[src/rtl/uart_tx_scheduler.sv]
// Shares one UART transmitter between register responses, RR-period reports and
// event flags. Sources are buffered, arbitrated only between frames, and fed out byte by byte.
module uart_tx_scheduler #(
  parameter logic [7:0] RR_HDR     = 8'hA5,
  parameter logic [3:0] EVT_PREFIX = 4'hE,
  parameter int         GAP_CYCLES = 16
) (
  input  logic        clk,
  input  logic        rst_n,
  input  logic        rsp_valid,
  input  logic [7:0]  rsp_data,
  output logic        rsp_ready,
  input  logic        rr_valid,
  input  logic [10:0] rr_period,
  input  logic [3:0]  evt_req,
  input  logic        tx_busy,
  output logic [7:0]  tx_data,
  output logic        tx_data_valid,
  input  logic        rr_ovr_clr,
  output logic        rr_overrun,
  output logic        idle
);

  typedef enum logic [1:0] {S_IDLE, S_ISSUE, S_WAIT_DONE, S_GAP} state_t;

  state_t      r_state, w_next;
  logic        r_rsp_pend;
  logic [7:0]  r_rsp_buf;
  logic        r_rr_pend;
  logic [10:0] r_rr_buf;
  logic [3:0]  r_pend_mask;
  logic [23:0] r_shift;
  logic [1:0]  r_len;
  logic [7:0]  r_gap_cnt;
  logic        r_overrun;

  logic        w_idle_st, w_sel_rsp, w_sel_rr, w_sel_evt, w_more, w_gap_done;
  logic [3:0]  w_evt_oh;

  assign w_idle_st  = (r_state == S_IDLE);
  assign w_sel_rsp  = w_idle_st & r_rsp_pend;
  assign w_sel_rr   = w_idle_st & ~r_rsp_pend & r_rr_pend;
  assign w_sel_evt  = w_idle_st & ~r_rsp_pend & ~r_rr_pend & (|r_pend_mask);
  // Isolate the lowest pending event bit
  assign w_evt_oh   = r_pend_mask & (~r_pend_mask + 4'd1);
  assign w_more     = (r_len > 2'd1);
  assign w_gap_done = (r_state == S_GAP) && (r_gap_cnt == 8'd0);

  always_ff @(posedge clk or negedge rst_n) begin
    if (!rst_n) r_state <= S_IDLE;
    else        r_state <= w_next;
  end

  always_comb begin
    w_next        = r_state;
    tx_data_valid = 1'b0;
    case (r_state)
      S_IDLE:      if (w_sel_rsp | w_sel_rr | w_sel_evt) w_next = S_ISSUE;
      S_ISSUE: begin
        tx_data_valid = 1'b1;
        if (tx_busy) w_next = S_WAIT_DONE;
      end
      S_WAIT_DONE: if (!tx_busy) w_next = S_GAP;
      S_GAP:       if (r_gap_cnt == 8'd0) w_next = w_more ? S_ISSUE : S_IDLE;
      default:     w_next = S_IDLE;
    endcase
  end

  always_ff @(posedge clk or negedge rst_n) begin
    if (!rst_n) begin
      r_rsp_pend  <= 1'b0;
      r_rsp_buf   <= 8'h00;
      r_rr_pend   <= 1'b0;
      r_rr_buf    <= 11'h000;
      r_pend_mask <= 4'h0;
      r_shift     <= 24'h0;
      r_len       <= 2'd0;
      r_gap_cnt   <= 8'd0;
      r_overrun   <= 1'b0;
    end else begin
      if (w_sel_rsp) r_rsp_pend <= 1'b0;
      else if (rsp_valid && !r_rsp_pend) begin
        r_rsp_pend <= 1'b1;
        r_rsp_buf  <= rsp_data;
      end

      // A new report arriving on the selection cycle simply pends again
      if (rr_valid) begin
        r_rr_buf  <= rr_period;
        r_rr_pend <= 1'b1;
      end else if (w_sel_rr) r_rr_pend <= 1'b0;

      if (rr_valid && r_rr_pend && !w_sel_rr) r_overrun <= 1'b1;
      else if (rr_ovr_clr)                    r_overrun <= 1'b0;

      r_pend_mask <= (r_pend_mask & ~(w_sel_evt ? w_evt_oh : 4'h0)) | evt_req;

      if (w_sel_rsp) begin
        r_shift <= {r_rsp_buf, 16'h0};
        r_len   <= 2'd1;
      end else if (w_sel_rr) begin
        r_shift <= {RR_HDR, 5'b0, r_rr_buf[10:8], r_rr_buf[7:0]};
        r_len   <= 2'd3;
      end else if (w_sel_evt) begin
        r_shift <= {EVT_PREFIX, w_evt_oh, 16'h0};
        r_len   <= 2'd1;
      end else if (w_gap_done) begin
        if (w_more) r_shift <= {r_shift[15:0], 8'h00};
        r_len <= r_len - 2'd1;
      end

      if (r_state == S_WAIT_DONE && !tx_busy) r_gap_cnt <= 8'(GAP_CYCLES);
      else if (r_state == S_GAP && r_gap_cnt != 8'd0) r_gap_cnt <= r_gap_cnt - 8'd1;
    end
  end

  assign tx_data    = r_shift[23:16];
  assign rsp_ready  = ~r_rsp_pend;
  assign rr_overrun = r_overrun;
  assign idle       = w_idle_st & ~r_rsp_pend & ~r_rr_pend & (r_pend_mask == 4'h0);

endmodule

[config.mk]
export PLATFORM = asap7
export DESIGN_NAME = uart_tx_scheduler
export DESIGN_NICKNAME = d
export VERILOG_FILES = /design/src/rtl/uart_tx_scheduler.sv
export SDC_FILE = /design/constraint.sdc
export NUM_CORES = 1
export LEC_CHECK = 0
export BUFFER_PORTS_ARGS = -buffer_cell BUFx2_ASAP7_75t_R
export CAP_MARGIN = 0
export CORE_MARGIN = 2
export CORE_UTILIZATION = 58
export CORNER = BC
export DETAILED_ROUTE_END_ITERATION = 10
export GPL_ROUTABILITY_DRIVEN = 0
export GPL_TIMING_DRIVEN = 0
export HOLD_SLACK_MARGIN = 8.0
export PLACE_DENSITY_LB_ADDON = 0.2
export SYNTH_ARGS = -nofsm -noshare
export SYNTH_HDL_FRONTEND = slang
export SYNTH_SLANG_ARGS = --single-unit
export TNS_END_PERCENT = 20
[constraint.sdc]
# times in ps, capacitances in fF
create_clock -name clk -period 425 [get_ports clk]
set_input_delay 42.5 -clock clk [delete_from_list [all_inputs] [get_ports clk]]
set_output_delay 42.5 -clock clk [all_outputs]
set_load 2 [all_outputs]
==> results of run 1 <==
-- metal layers --
layer | global-route usage | vias to the layer above | routed length [um]
M1 | - | 1172 | -
M2 | 0.135 | 1680 | 293
M3 | 0.125 | 217 | 424
M4 | 0.0208 | 39 | 85
M5 | 0.0292 | 0 | 40
M6 | 0 | 0 | 0
M7 | 0 | - | 0
-- tightest hold or removal path, cell delays in order --
cell and delay, ps:
BUFx2 10, INVx1 4, AO32x1 12
-- cells by family (layout without fill, tap and decap cells) --
group,Yosys count,in the layout,share of synthesized area
other,1,62,0.000982
buffers and inverters,54,132,0.0700
xor gates and xnor gates,2,2,0.00720
AOI/OAI and AO/OA,84,84,0.226
and+or+nand+nor,78,78,0.169
DFF,62,62,0.528
-- flip-flops by register name, summed over array words and instances, names as in the netlist --
register / cells
r_rsp_buf: 8
r_rsp_pend: 1
r_rr_pend: 1
r_rr_buf: 11
r_gap_cnt: 8
r_pend_mask: 4
r_state: 2
rr_overrun: 1
r_len: 2
r_shift: 24
-- cell usage in the layout (no fill, tap or decap) --
| cell type | n |
|---|---|
| OR5x1 | 1 |
| XNOR2x2 | 2 |
| OA21x2 | 13 |
| AO32x1 | 2 |
| BUFx12 | 2 |
| DFFASRHQNx1 | 62 |
| BUFx2 | 89 |
| OR3x1 | 2 |
| BUFx4f | 1 |
| NAND2x1 | 19 |
| OA22x2 | 7 |
| OR5x2 | 1 |
| OAI22x1 | 13 |
| NAND3x1 | 5 |
| NOR2x1 | 15 |
| TIEHIx1 | 62 |
| BUFx6f | 1 |
| AO22x1 | 3 |
| AOI21x1 | 6 |
| OA211x2 | 5 |
| OR4x1 | 2 |
| OAI21x1 | 2 |
| BUFx3 | 2 |
| BUFx8 | 3 |
| AND5x1 | 3 |
| OA31x2 | 1 |
| OR2x2 | 4 |
| AND4x1 | 5 |
| AND3x1 | 12 |
| AO21x1 | 24 |
| AOI211x1 | 5 |
| AOI22x1 | 2 |
| AND2x2 | 8 |
| NAND2x2 | 1 |
| INVx4 | 1 |
| INVx1 | 33 |
| OA222x2 | 1 |
-- power groups by stage --
stage	Sequential, W	Clock, W	Combinational (W)
6_report	0.000354	0.000173	0.000383
5_1_grt	0.000358	0.000181	0.000402
4_1_cts	0.000354	0.000175	0.000382
3_5_place_dp	0.000360	0	0.000377
3_3_place_gp	0.000358	0	0.000373
2_1_floorplan	0.000352	0	0.000321
-- path summary, 6_finish.rpt --
kind                                startpoint           end  cells past startpoint
worst max register to register  r_pend_mask[0]    r_shift[3]                      5
min in group asynchronous                rst_n  r_rsp_buf[7]                      1
worst min register to register     r_shift[10]   r_shift[10]                      1
worst max-delay path                r_rsp_pend          idle                      5
max in group asynchronous                rst_n  r_gap_cnt[1]                      1
worst min-delay path                rr_ovr_clr    rr_overrun                      3
-- cell type report --
type	count	area, um2	share of cell area
Buffer	21	1.68	0.0303
Clock buffer	15	1.72	0.0311
Clock inverter	1	0.0875	0.00158
Inverter	33	1.44	0.0261
Multi-Input combinational cell	164	17.9	0.323
Sequential cell	62	23.5	0.425
Tap cell	62	1.81	0.0327
Tie cell	62	2.71	0.0490
Timing Repair Buffer	62	4.52	0.0817
-- through the flow --
step                 util  worst slack, ps  instance area (um2)  hold slack (ps)
floorplan               -              237                 47.2             25.6
global placement    0.713              228                 51.9             38.4
detailed placement  0.713              227                 51.9             38.6
CTS                 0.753              177                 54.8             8.17
global route        0.761              170                 55.3             8.70
finish              0.761              178                 55.3             10.7
==> run_results.csv, run 1 <==
group,metric,value,unit
global_routing,grt_max_degree,63,
power_and_ir_drop,p_clk_frac,0.190,
power_and_ir_drop,p_seq_frac,0.389,
clock_tree,clkLatencyLatePin,45,ps
sta,drv_slew,0,
drt,avgViaCountPerCell,6.45,
worst_setup_path,critPathLaunchType,"register",
drt,wl,843,um
final_layout,antenna_cells,0,
worst_setup_path,path_max_fanout,7,
power_and_ir_drop,p_per_area,16500,nW/um2
sta,hold_viol,0,
synth,ys_async_sr_fraction,1.00,
synth,ys.flop_type,"DFFASRHQNx1",
drt,drc,0,
worst_setup_path,cp_top_family,"buffers and inverters",
worst_setup_path,crit_top_cell,"BUFx2",
power_and_ir_drop,p_sw,0.000335,W
clock_tree,cts_sinks,62,
synth,synthCells,281,
drt,wire_per_inst,1.75,um
sta,period_share,0.582,
placed_design,portBuffers,39,
power_and_ir_drop,power_frac_comb,0.421,
synth,syn_area_per_cell,0.159,um2
floorplanning,core_area,72.8,um2
sta,relSlewSlack,0.350,
worst_setup_path,critical_path_arrival,205,ps
power_and_ir_drop,finalPower,0.000911,W
clock_tree,cts_hold_buffers,15,
worst_setup_path,crit_type,"reg2out",
floorplanning,die_height,12.8,um
worst_setup_path,slowest_delay,45,ps
global_routing,grt.overflow.total,0,
drt,drt_iter0_drc,88,
clock_tree,cts_made_buffers,9,
global_routing,first_global_vias,2828,
floorplanning,num_rows,31,
placed_design,dp_hpwl,621,um
sta,rsz0062_at_grt,"no",
worst_setup_path,reg2reg_slack,221,ps
sta,finalCriticalPeriod,247,ps
drt,ant_nets,0,
clock_tree,clockBufferDepth,2,
status,status,"finished clean",
final_layout,instances_no_fill,482,
worst_setup_path,crit_buf_inv,3,
clock_tree,cts-resized-gates,0,
synth,netlist_top_cells_count,"DFFASRHQNx1 (62), INVx1 (33), AO21x1 (24)",
power_and_ir_drop,peakVddDrop,0.00353,V
power_and_ir_drop,p_int,0.000575,W
final_layout,fillCellCount,362,
synth,yosysSeqAreaShare,0.528,
floorplanning,initial_utilization,0.612,
drt,firstDrtPassIters,4,
clock_tree,h-tree-depth,3,
floorplanning,die_area,163,um2
worst_setup_path,cp_slowest_cell,"DFFASRHQNx1",
power_and_ir_drop,p_leak,24.9,nW
synth,ys.warnings.count,1,
sta,fmax,4040,MHz
floorplanning,die_w,12.8,um
sta,fin_skew,4.06,ps
global_routing,grt_usage,0.0634,
worst_setup_path,required,383,ps
synth,yosysMostFrequentCell,"DFFASRHQNx1",
floorplanning,io_pins,41,
sta,worstMarginPinSlew,208,ps
final_layout,layout-drive-gt1-share,0.338,
job,max_cap_viol_count,0,
synth,synth_top_area_frac,0.528,
final_layout,fin_nets,444,
synth,synth.distinct_cells,34,
synth,syn_area,44.5,um2
clock_tree,cts_tree,"built",
drt,vias,3108,
global_routing,grt_pass1_wl,1360,um
final_layout,area_delta_synth_final,24.3,%
synth,synth_top_area_cell,"DFFASRHQNx1",
sta,fin_setup_tns,0,ps
clock_tree,clk_pin_slew,22,ps
worst_setup_path,cp_cell_sequence,"BUFx2 > AND4x1 > BUFx2 > AND4x1 > BUFx2",
power_and_ir_drop,swShare,0.368,
placed_design,dp.cells,443,
clock_tree,postCtsSetupBuffers,0,
synth,ys_ff_latch,62,
worst_setup_path,cp-end-kind,"output pin",
sta,finalSetupViolations,0,
synth,synthTopCellsByArea,"DFFASRHQNx1 (53%), AO21x1 (4.7%), OAI22x1 (4.3%), NAND2x1 (3.7%), INVx1 (3.2%)",
clock_tree,root_buffer,"BUFx2",
worst_hold_path,min_path_type,"in2reg",
No activity file was read; power rests on OpenSTA's default activity.
==> run 2: changes to the inputs <==
- ABC_AREA: unset -> 1
- CORE_UTILIZATION: 58 -> 53
- clock period: 425 -> 208 ps (I/O delays scaled with it)
==> run 2 against run 1 <==
Compared with the run above:
- the flow now finishes with violations (negative setup slack)
- non-clock buffer count is 68 higher
- clock skew is 0.083 ps higher
- clock power is 89% higher
- via count is 17% higher
- flip-flop and latch count stayed put
- power is 150% higher
- critical path depth is 4 higher
- combinational power grew to 3.2 times the previous value
- cell area is 17% higher
- synthesized cell count is 21% higher
- wire length is 17% higher
- worst setup slack worse by 180 ps
==> run_results.csv, run 2 <==
group,metric,value,unit
final_layout,fin_nets,574,
sta,fin_skew,4.15,ps
power_and_ir_drop,p_int,0.00129,W
floorplanning,die_w,13.5,um
drt,m2Wirelength,350,um
sta,finalSetupViolations,17,
clock_tree,h-tree-depth,3,
synth,synth_top_area_cell,"DFFASRHQNx1",
sta,finalCriticalPeriod,211,ps
power_and_ir_drop,power_frac_comb,0.544,
drt,drt_iter0_drc,75,
drt,vias,3651,
global_routing,grt_max_degree,63,
clock_tree,clockBufferDepth,2,
floorplanning,io_pins,41,
global_routing,grt_pass1_wl,1560,um
power_and_ir_drop,swShare,0.423,
worst_setup_path,cp_top_family,"compound AO/OA/AOI/OAI gates",
power_and_ir_drop,p_clk_frac,0.146,
synth,synth_top_area_frac,0.491,
floorplanning,die_height,13.5,um
power_and_ir_drop,p_leak,31.4,nW
sta,worstMarginPinSlew,211,ps
final_layout,regMostFlops,"r_shift",
floorplanning,die_area,182,um2
worst_hold_path,min_path_type,"in2async",
synth,yosysSeqAreaShare,0.491,
worst_setup_path,crit_type,"reg2reg",
floorplanning,core_area,86.3,um2
power_and_ir_drop,p_seq_frac,0.310,
floorplanning,initial_utilization,0.554,
drt,wire_per_inst,1.60,um
worst_setup_path,required,240,ps
final_layout,final_area,64.9,um2
sta,rsz0062_at_grt,"yes",
status,status,"finished with violations",
clock_tree,cts_tree,"built",
synth,yosysMostFrequentCell,"DFFASRHQNx1",
drt,avgViaCountPerCell,5.91,
sta,hold_viol,0,
worst_setup_path,crit_buf_inv,2,
sta,timing.final.ws_setup,-2.59,ps
clock_tree,clk_pin_slew,23,ps
clock_tree,cts_sinks,62,
synth,synthAdderAreaFrac,0,
worst_setup_path,slowest_delay,45,ps
placed_design,dp_hpwl,649,um
synth,synth-xor-area-share,0.00671,
global_routing,grt_usage,0.0663,
worst_setup_path,cp-end-kind,"register",
placed_design,portBuffers,39,
final_layout,final_cell_mix,"BUFx2 (134), DFFASRHQNx1 (62), TIEHIx1 (62), NOR2x1 (49), AO21x1 (48)",
synth,ys_async_sr_fraction,1.00,
drt,routed-wl-m4,86,um
power_and_ir_drop,p_sw,0.000947,W
placed_design,place_ws,-16.0,ps
clock_tree,cts_made_buffers,9,
synth,ys.warnings.count,1,
final_layout,layout-drive-gt1-share,0.349,
synth,netlist_top_cells_count,"DFFASRHQNx1 (62), NAND2x1 (50), NOR2x1 (49)",
final_layout,area_delta_synth_final,35.6,%
sta,relSlewSlack,0.340,
drt,drc,0,
status,violations,"negative setup slack",
synth,syn_area_per_cell,0.141,um2
synth,syn_area,47.8,um2
clock_tree,root_buffer,"BUFx2",
placed_design,dp.cells,508,
synth,synth.distinct_cells,27,
synth,synth_comb_area_leader,"simple AND/OR/NAND/NOR gates",
global_routing,first_global_vias,3385,
final_layout,reg_top3,"r_shift: 24 flops, r_rr_buf: 11 flops",
drt,wl_m3,507,um
synth,synthTopCellsByArea,"DFFASRHQNx1 (49%), NAND2x1 (9.1%), NOR2x1 (9.0%), AO21x1 (8.8%), OAI21x1 (5.4%)",
final_layout,antenna_cells,0,
worst_setup_path,critPathLaunchType,"register",
synth,synthCells,340,
synth,ys.flop_type,"DFFASRHQNx1",
job,max_cap_viol_count,0,
clock_tree,clkLatencyLatePin,46,ps
power_and_ir_drop,peakVddDrop,0.0114,V
final_layout,largest_register_ffs,24,
placed_design,placed_cell_area,55.3,um2
final_layout,fin_util,0.752,
worst_setup_path,cp_slowest_cell,"DFFASRHQNx1",
final_layout,layout_commonest_cell,"BUFx2",
global_routing,grt.overflow.total,0,
power_and_ir_drop,p_per_area,34500,nW/um2
drt,wl,988,um
final_layout,instances_no_fill,618,
worst_setup_path,path_max_fanout,6,
sta,fmax,4750,MHz
synth,synth_compound_area_frac,0.200,
power_and_ir_drop,finalPower,0.00224,W
sta,drv_slew,0,
sta,period_share,1.01,
worst_setup_path,critical_path_arrival,242,ps
floorplanning,num_rows,34,
synth,ys_ff_latch,62,
drt,ant_nets,0,
worst_setup_path,cp_cell_sequence,"BUFx6f > NAND2x2 > NOR2x2 > NAND2x2 > OAI21x1 > AOI21x1 > BUFx6f > NAND2x1 > OAI21x1",
synth,synth-simple-area-share,0.226,
drt,firstDrtPassIters,2,
## run 2: layout make-up
class	count	area [um2]
plain buffers	17	1.53
multi-input cells	211	21.1
fillers	416	21.4
inverters	48	2.17
flip-flops and latches	62	23.5
tie cells	62	2.71
repair buffers	134	10.2
well taps	68	1.98
clock inverters	2	0.146
clock buffers	14	1.49
## run 2: path summary, 6_finish.rpt
kind,slack (ps),end,depth (start not counted),startpoint
hold / removal,11,r_pend_mask[1],1,rst_n
setup / recovery,-3,r_shift[19],9,r_state[0]
min in group clk,13,rr_overrun,5,rr_ovr_clr
hold reg to reg,44,r_gap_cnt[6],1,r_gap_cnt[6]
max in group asynchronous,151,r_rr_buf[7],1,rst_n
setup reg to reg,-3,r_shift[19],9,r_state[0]
## run 2: worst register-to-register path, stage delays in order (launching register included)
cell and delay, ps:
DFFASRHQNx1 45, BUFx6f 17, NAND2x2 17, NOR2x2 16, NAND2x2 13, OAI21x1 17
AOI21x1 34, BUFx6f 23, NAND2x1 10, OAI21x1 6
## run 2: per-layer routing
layer,GRT usage,part of all wire,vias to the layer above
M5,0.0282,0.044,0
M6,0,0,0
M1,-,-,1412
M7,0,0,-
M4,0.0218,0.087,34
M3,0.136,0.51,213
M2,0.138,0.35,1992
## run 2: what timing repair did
item                                   4_1_cts  5_1_grt
gates resized for setup                     11        6
pin swaps                                    6       10
setup buffers                               11        9
gates cloned                                 1        1
hold buffers                                61       12
setup endpoints to repair                   22       22
endpoints found under the hold margin       28       12
## run 2: per-stage QoR
stage / hold WS, ps / setup TNS [ps]
after floorplan: 3.90 / 0
after global placement: 34.0 / -237
after detailed placement: 34.1 / -282
after CTS: 8.01 / -2.88
after global routing: 9.20 / -99.6
final: 11.4 / -21.6
## run 2: cells by family after synthesis
family	after synthesis
AOI/OAI and AO/OA	93
xor gates and xnor gates	2
buffers and inverters	66
DFF	62
other	1
and+or+nand+nor	116
## run 2: power groups by stage
stage                     logic, W  registers (W)  clock network (W)
after detailed placement   0.00102       0.000723                  0
after CTS                  0.00115       0.000694           0.000329
after global placement     0.00100       0.000720                  0
after global routing       0.00127       0.000701           0.000343
after floorplan           0.000884       0.000709                  0
final                      0.00122       0.000694           0.000327
==> run 3: changes to the inputs <==
- SETUP_SLACK_MARGIN: unset -> 10.0
==> run 3 against run 2 <==
Compared with the run above:
- the flow still finishes with violations (negative setup slack)
- worst hold slack lost 0.96 ps
- final cell count unchanged
- wire length fell by 2.4%
- register-to-register slack improved by 2 ps
- utilization rose by 0.88 points
- critical path type unchanged
- clock power is 10% higher
- non-clock buffer count stayed put
- maximum frequency is 1.0% higher
- power increased by 4.1%
- combinational power grew 5%
- critical path depth is 1 higher
==> run_results.csv, run 3 (synthesis gave the netlist of run 2 again) <==
group,metric,value,unit
final_layout,largest_register_ffs,24,
drt,wl_m3,481,um
status,status,"finished with violations",
clock_tree,cts_tree,"built",
placed_design,dp_hpwl,645,um
global_routing,grt_pass1_wl,1590,um
floorplanning,num_rows,34,
clock_tree,h-tree-depth,3,
final_layout,reg_top3,"r_shift: 24 flops, r_rr_buf: 11 flops",
clock_tree,cts_made_buffers,9,
worst_setup_path,critical_path_arrival,241,ps
final_layout,layout_commonest_cell,"BUFx2",
global_routing,grt_max_degree,63,
sta,period_share,1.00,
worst_setup_path,cp-end-kind,"register",
worst_setup_path,required,240,ps
job,max_cap_viol_count,0,
sta,timing.final.ws_setup,-0.477,ps
status,violations,"negative setup slack",
worst_setup_path,cp_slowest_cell,"DFFASRHQNx1",
clock_tree,clockBufferDepth,2,
final_layout,final_cell_mix,"BUFx2 (129), DFFASRHQNx1 (62), TIEHIx1 (62), NOR2x1 (48), AO21x1 (48)",
drt,ant_nets,0,
clock_tree,cts_sinks,62,
power_and_ir_drop,p_per_area,35500,nW/um2
final_layout,area_delta_synth_final,37.2,%
worst_setup_path,crit_top_cell,"BUFx6f",
sta,drv_slew,0,
final_layout,instances_no_fill,618,
drt,drc,0,
worst_hold_path,min_path_type,"in2reg",
worst_setup_path,cp_cell_sequence,"BUFx6f > NAND2x2 > NOR2x2 > NAND2x2 > OAI21x1 > BUFx6f > AOI21x1 > BUFx6f > NAND2x1 > OAI21x1",
drt,vias,3530,
clock_tree,root_buffer,"BUFx2",
drt,wire_per_inst,1.56,um
floorplanning,die_area,182,um2
drt,wl,964,um
drt,routed-wl-m4,92,um
sta,rsz0062_at_grt,"yes",
sta,finalSetupViolations,3,
placed_design,dp.cells,508,
final_layout,layout-drive-gt1-share,0.364,
drt,firstDrtPassIters,4,
sta,fmax,4800,MHz
floorplanning,initial_utilization,0.554,
floorplanning,core_area,86.3,um2
sta,hold_viol,0,
worst_setup_path,path_max_fanout,6,
sta,relSlewSlack,0.354,
final_layout,regMostFlops,"r_shift",
floorplanning,io_pins,41,
clock_tree,clk_pin_slew,26,ps
drt,avgViaCountPerCell,5.71,
global_routing,grt.overflow.total,0,
sta,finalCriticalPeriod,208,ps
global_routing,grt_usage,0.0670,
drt,m2Wirelength,351,um
power_and_ir_drop,peakVddDrop,0.0109,V
worst_setup_path,crit_type,"reg2reg",
worst_setup_path,critPathLaunchType,"register",
clock_tree,clkLatencyLatePin,46,ps
drt,drt_iter0_drc,97,
sta,fin_skew,4.17,ps
floorplanning,die_w,13.5,um
placed_design,portBuffers,39,
final_layout,antenna_cells,0,
power_and_ir_drop,p_leak,32.5,nW
floorplanning,die_height,13.5,um
worst_setup_path,slowest_delay,45,ps
final_layout,fin_util,0.761,
global_routing,first_global_vias,3360,
sta,worstMarginPinSlew,207,ps
final_layout,fin_nets,574,
-- run 3: changes by cell type in the layout (fill, tap and decap cells not counted), moves of 3 or more --
cell	before	now
NAND2x1	47	39
NAND2x2	4	12
BUFx2	134	129
BUFx3	21	24
-- run 3: through the flow --
| stage | cell area [um2] | power, W | worst slack (ps) | hold slack (ps) | TNS (ps) |
|---|---|---|---|---|---|
| after detailed placement | 55.8 | 0.00177 | -8.85 | 34.2 | -127 |
| after global routing | 65.6 | 0.00241 | -6.71 | 8.31 | -91.2 |
| after CTS | 64.5 | 0.00228 | -2.51 | 8.29 | -24.1 |
| after global placement | 55.8 | 0.00175 | -7.56 | 33.9 | -111 |
| after floorplan | 50.9 | 0.00162 | 6.36 | 3.90 | 0 |
| final | 65.6 | 0.00233 | -0.477 | 10.4 | -0.630 |
-- run 3: area by class of cell --
type | count | area, um2
Sequential cell | 62 | 23.5
Multi-Input combinational cell | 211 | 21.6
Fill cell | 438 | 20.6
Timing Repair Buffer | 133 | 10.1
Tie cell | 62 | 2.71
Inverter | 48 | 2.19
Tap cell | 68 | 1.98
Buffer | 18 | 1.69
Clock buffer | 13 | 1.53
Clock inverter | 3 | 0.262
-- run 3: final timing paths --
check | startpoint | to | slack (ps) | depth (start not counted)
min | rsp_data[7] | r_rsp_buf[7] | 10 | 4
min in group asynchronous | rst_n | r_rr_buf[5] | 11 | 1
max | r_state[0] | r_shift[22] | -0.5 | 10
max reg2reg | r_state[0] | r_shift[22] | -0.5 | 10
min reg2reg | r_len[0] | r_len[0] | 45 | 1
max in group asynchronous | rst_n | r_rsp_pend | 153 | 1
-- run 3: layer usage --
layer,up-vias,share of wire,global-route usage
M1,1411,-,-
M3,178,0.50,0.135
M7,-,0,0
M2,1911,0.36,0.147
M4,30,0.095,0.0201
M5,0,0.040,0.0251
M6,0,0,0
-- run 3: what timing repair did --
action,CTS,global route
endpoints found under the setup margin,26,27
hold buffers,67,3
setup buffers,13,9
gates resized for setup,18,4
hold endpoints to repair,28,3
pin swaps,12,9
gates cloned,2,0
-- run 3: power breakdown --
| part | total [W] | internal [W] | switching (W) |
|---|---|---|---|
| clock network | 0.000360 | 0.000186 | 0.000175 |
| registers | 0.000690 | 0.000598 | 0.0000921 |
| logic | 0.00128 | 0.000560 | 0.000722 |
| total | 0.00233 | 0.00134 | 0.000989 |
-- run 3: worst max-delay path: cells and delay by family (launching register included) --
family	cells	cell delay (ps)
compound gates	3	41
simple gates	4	50
flops	1	45
buf+inv	3	54
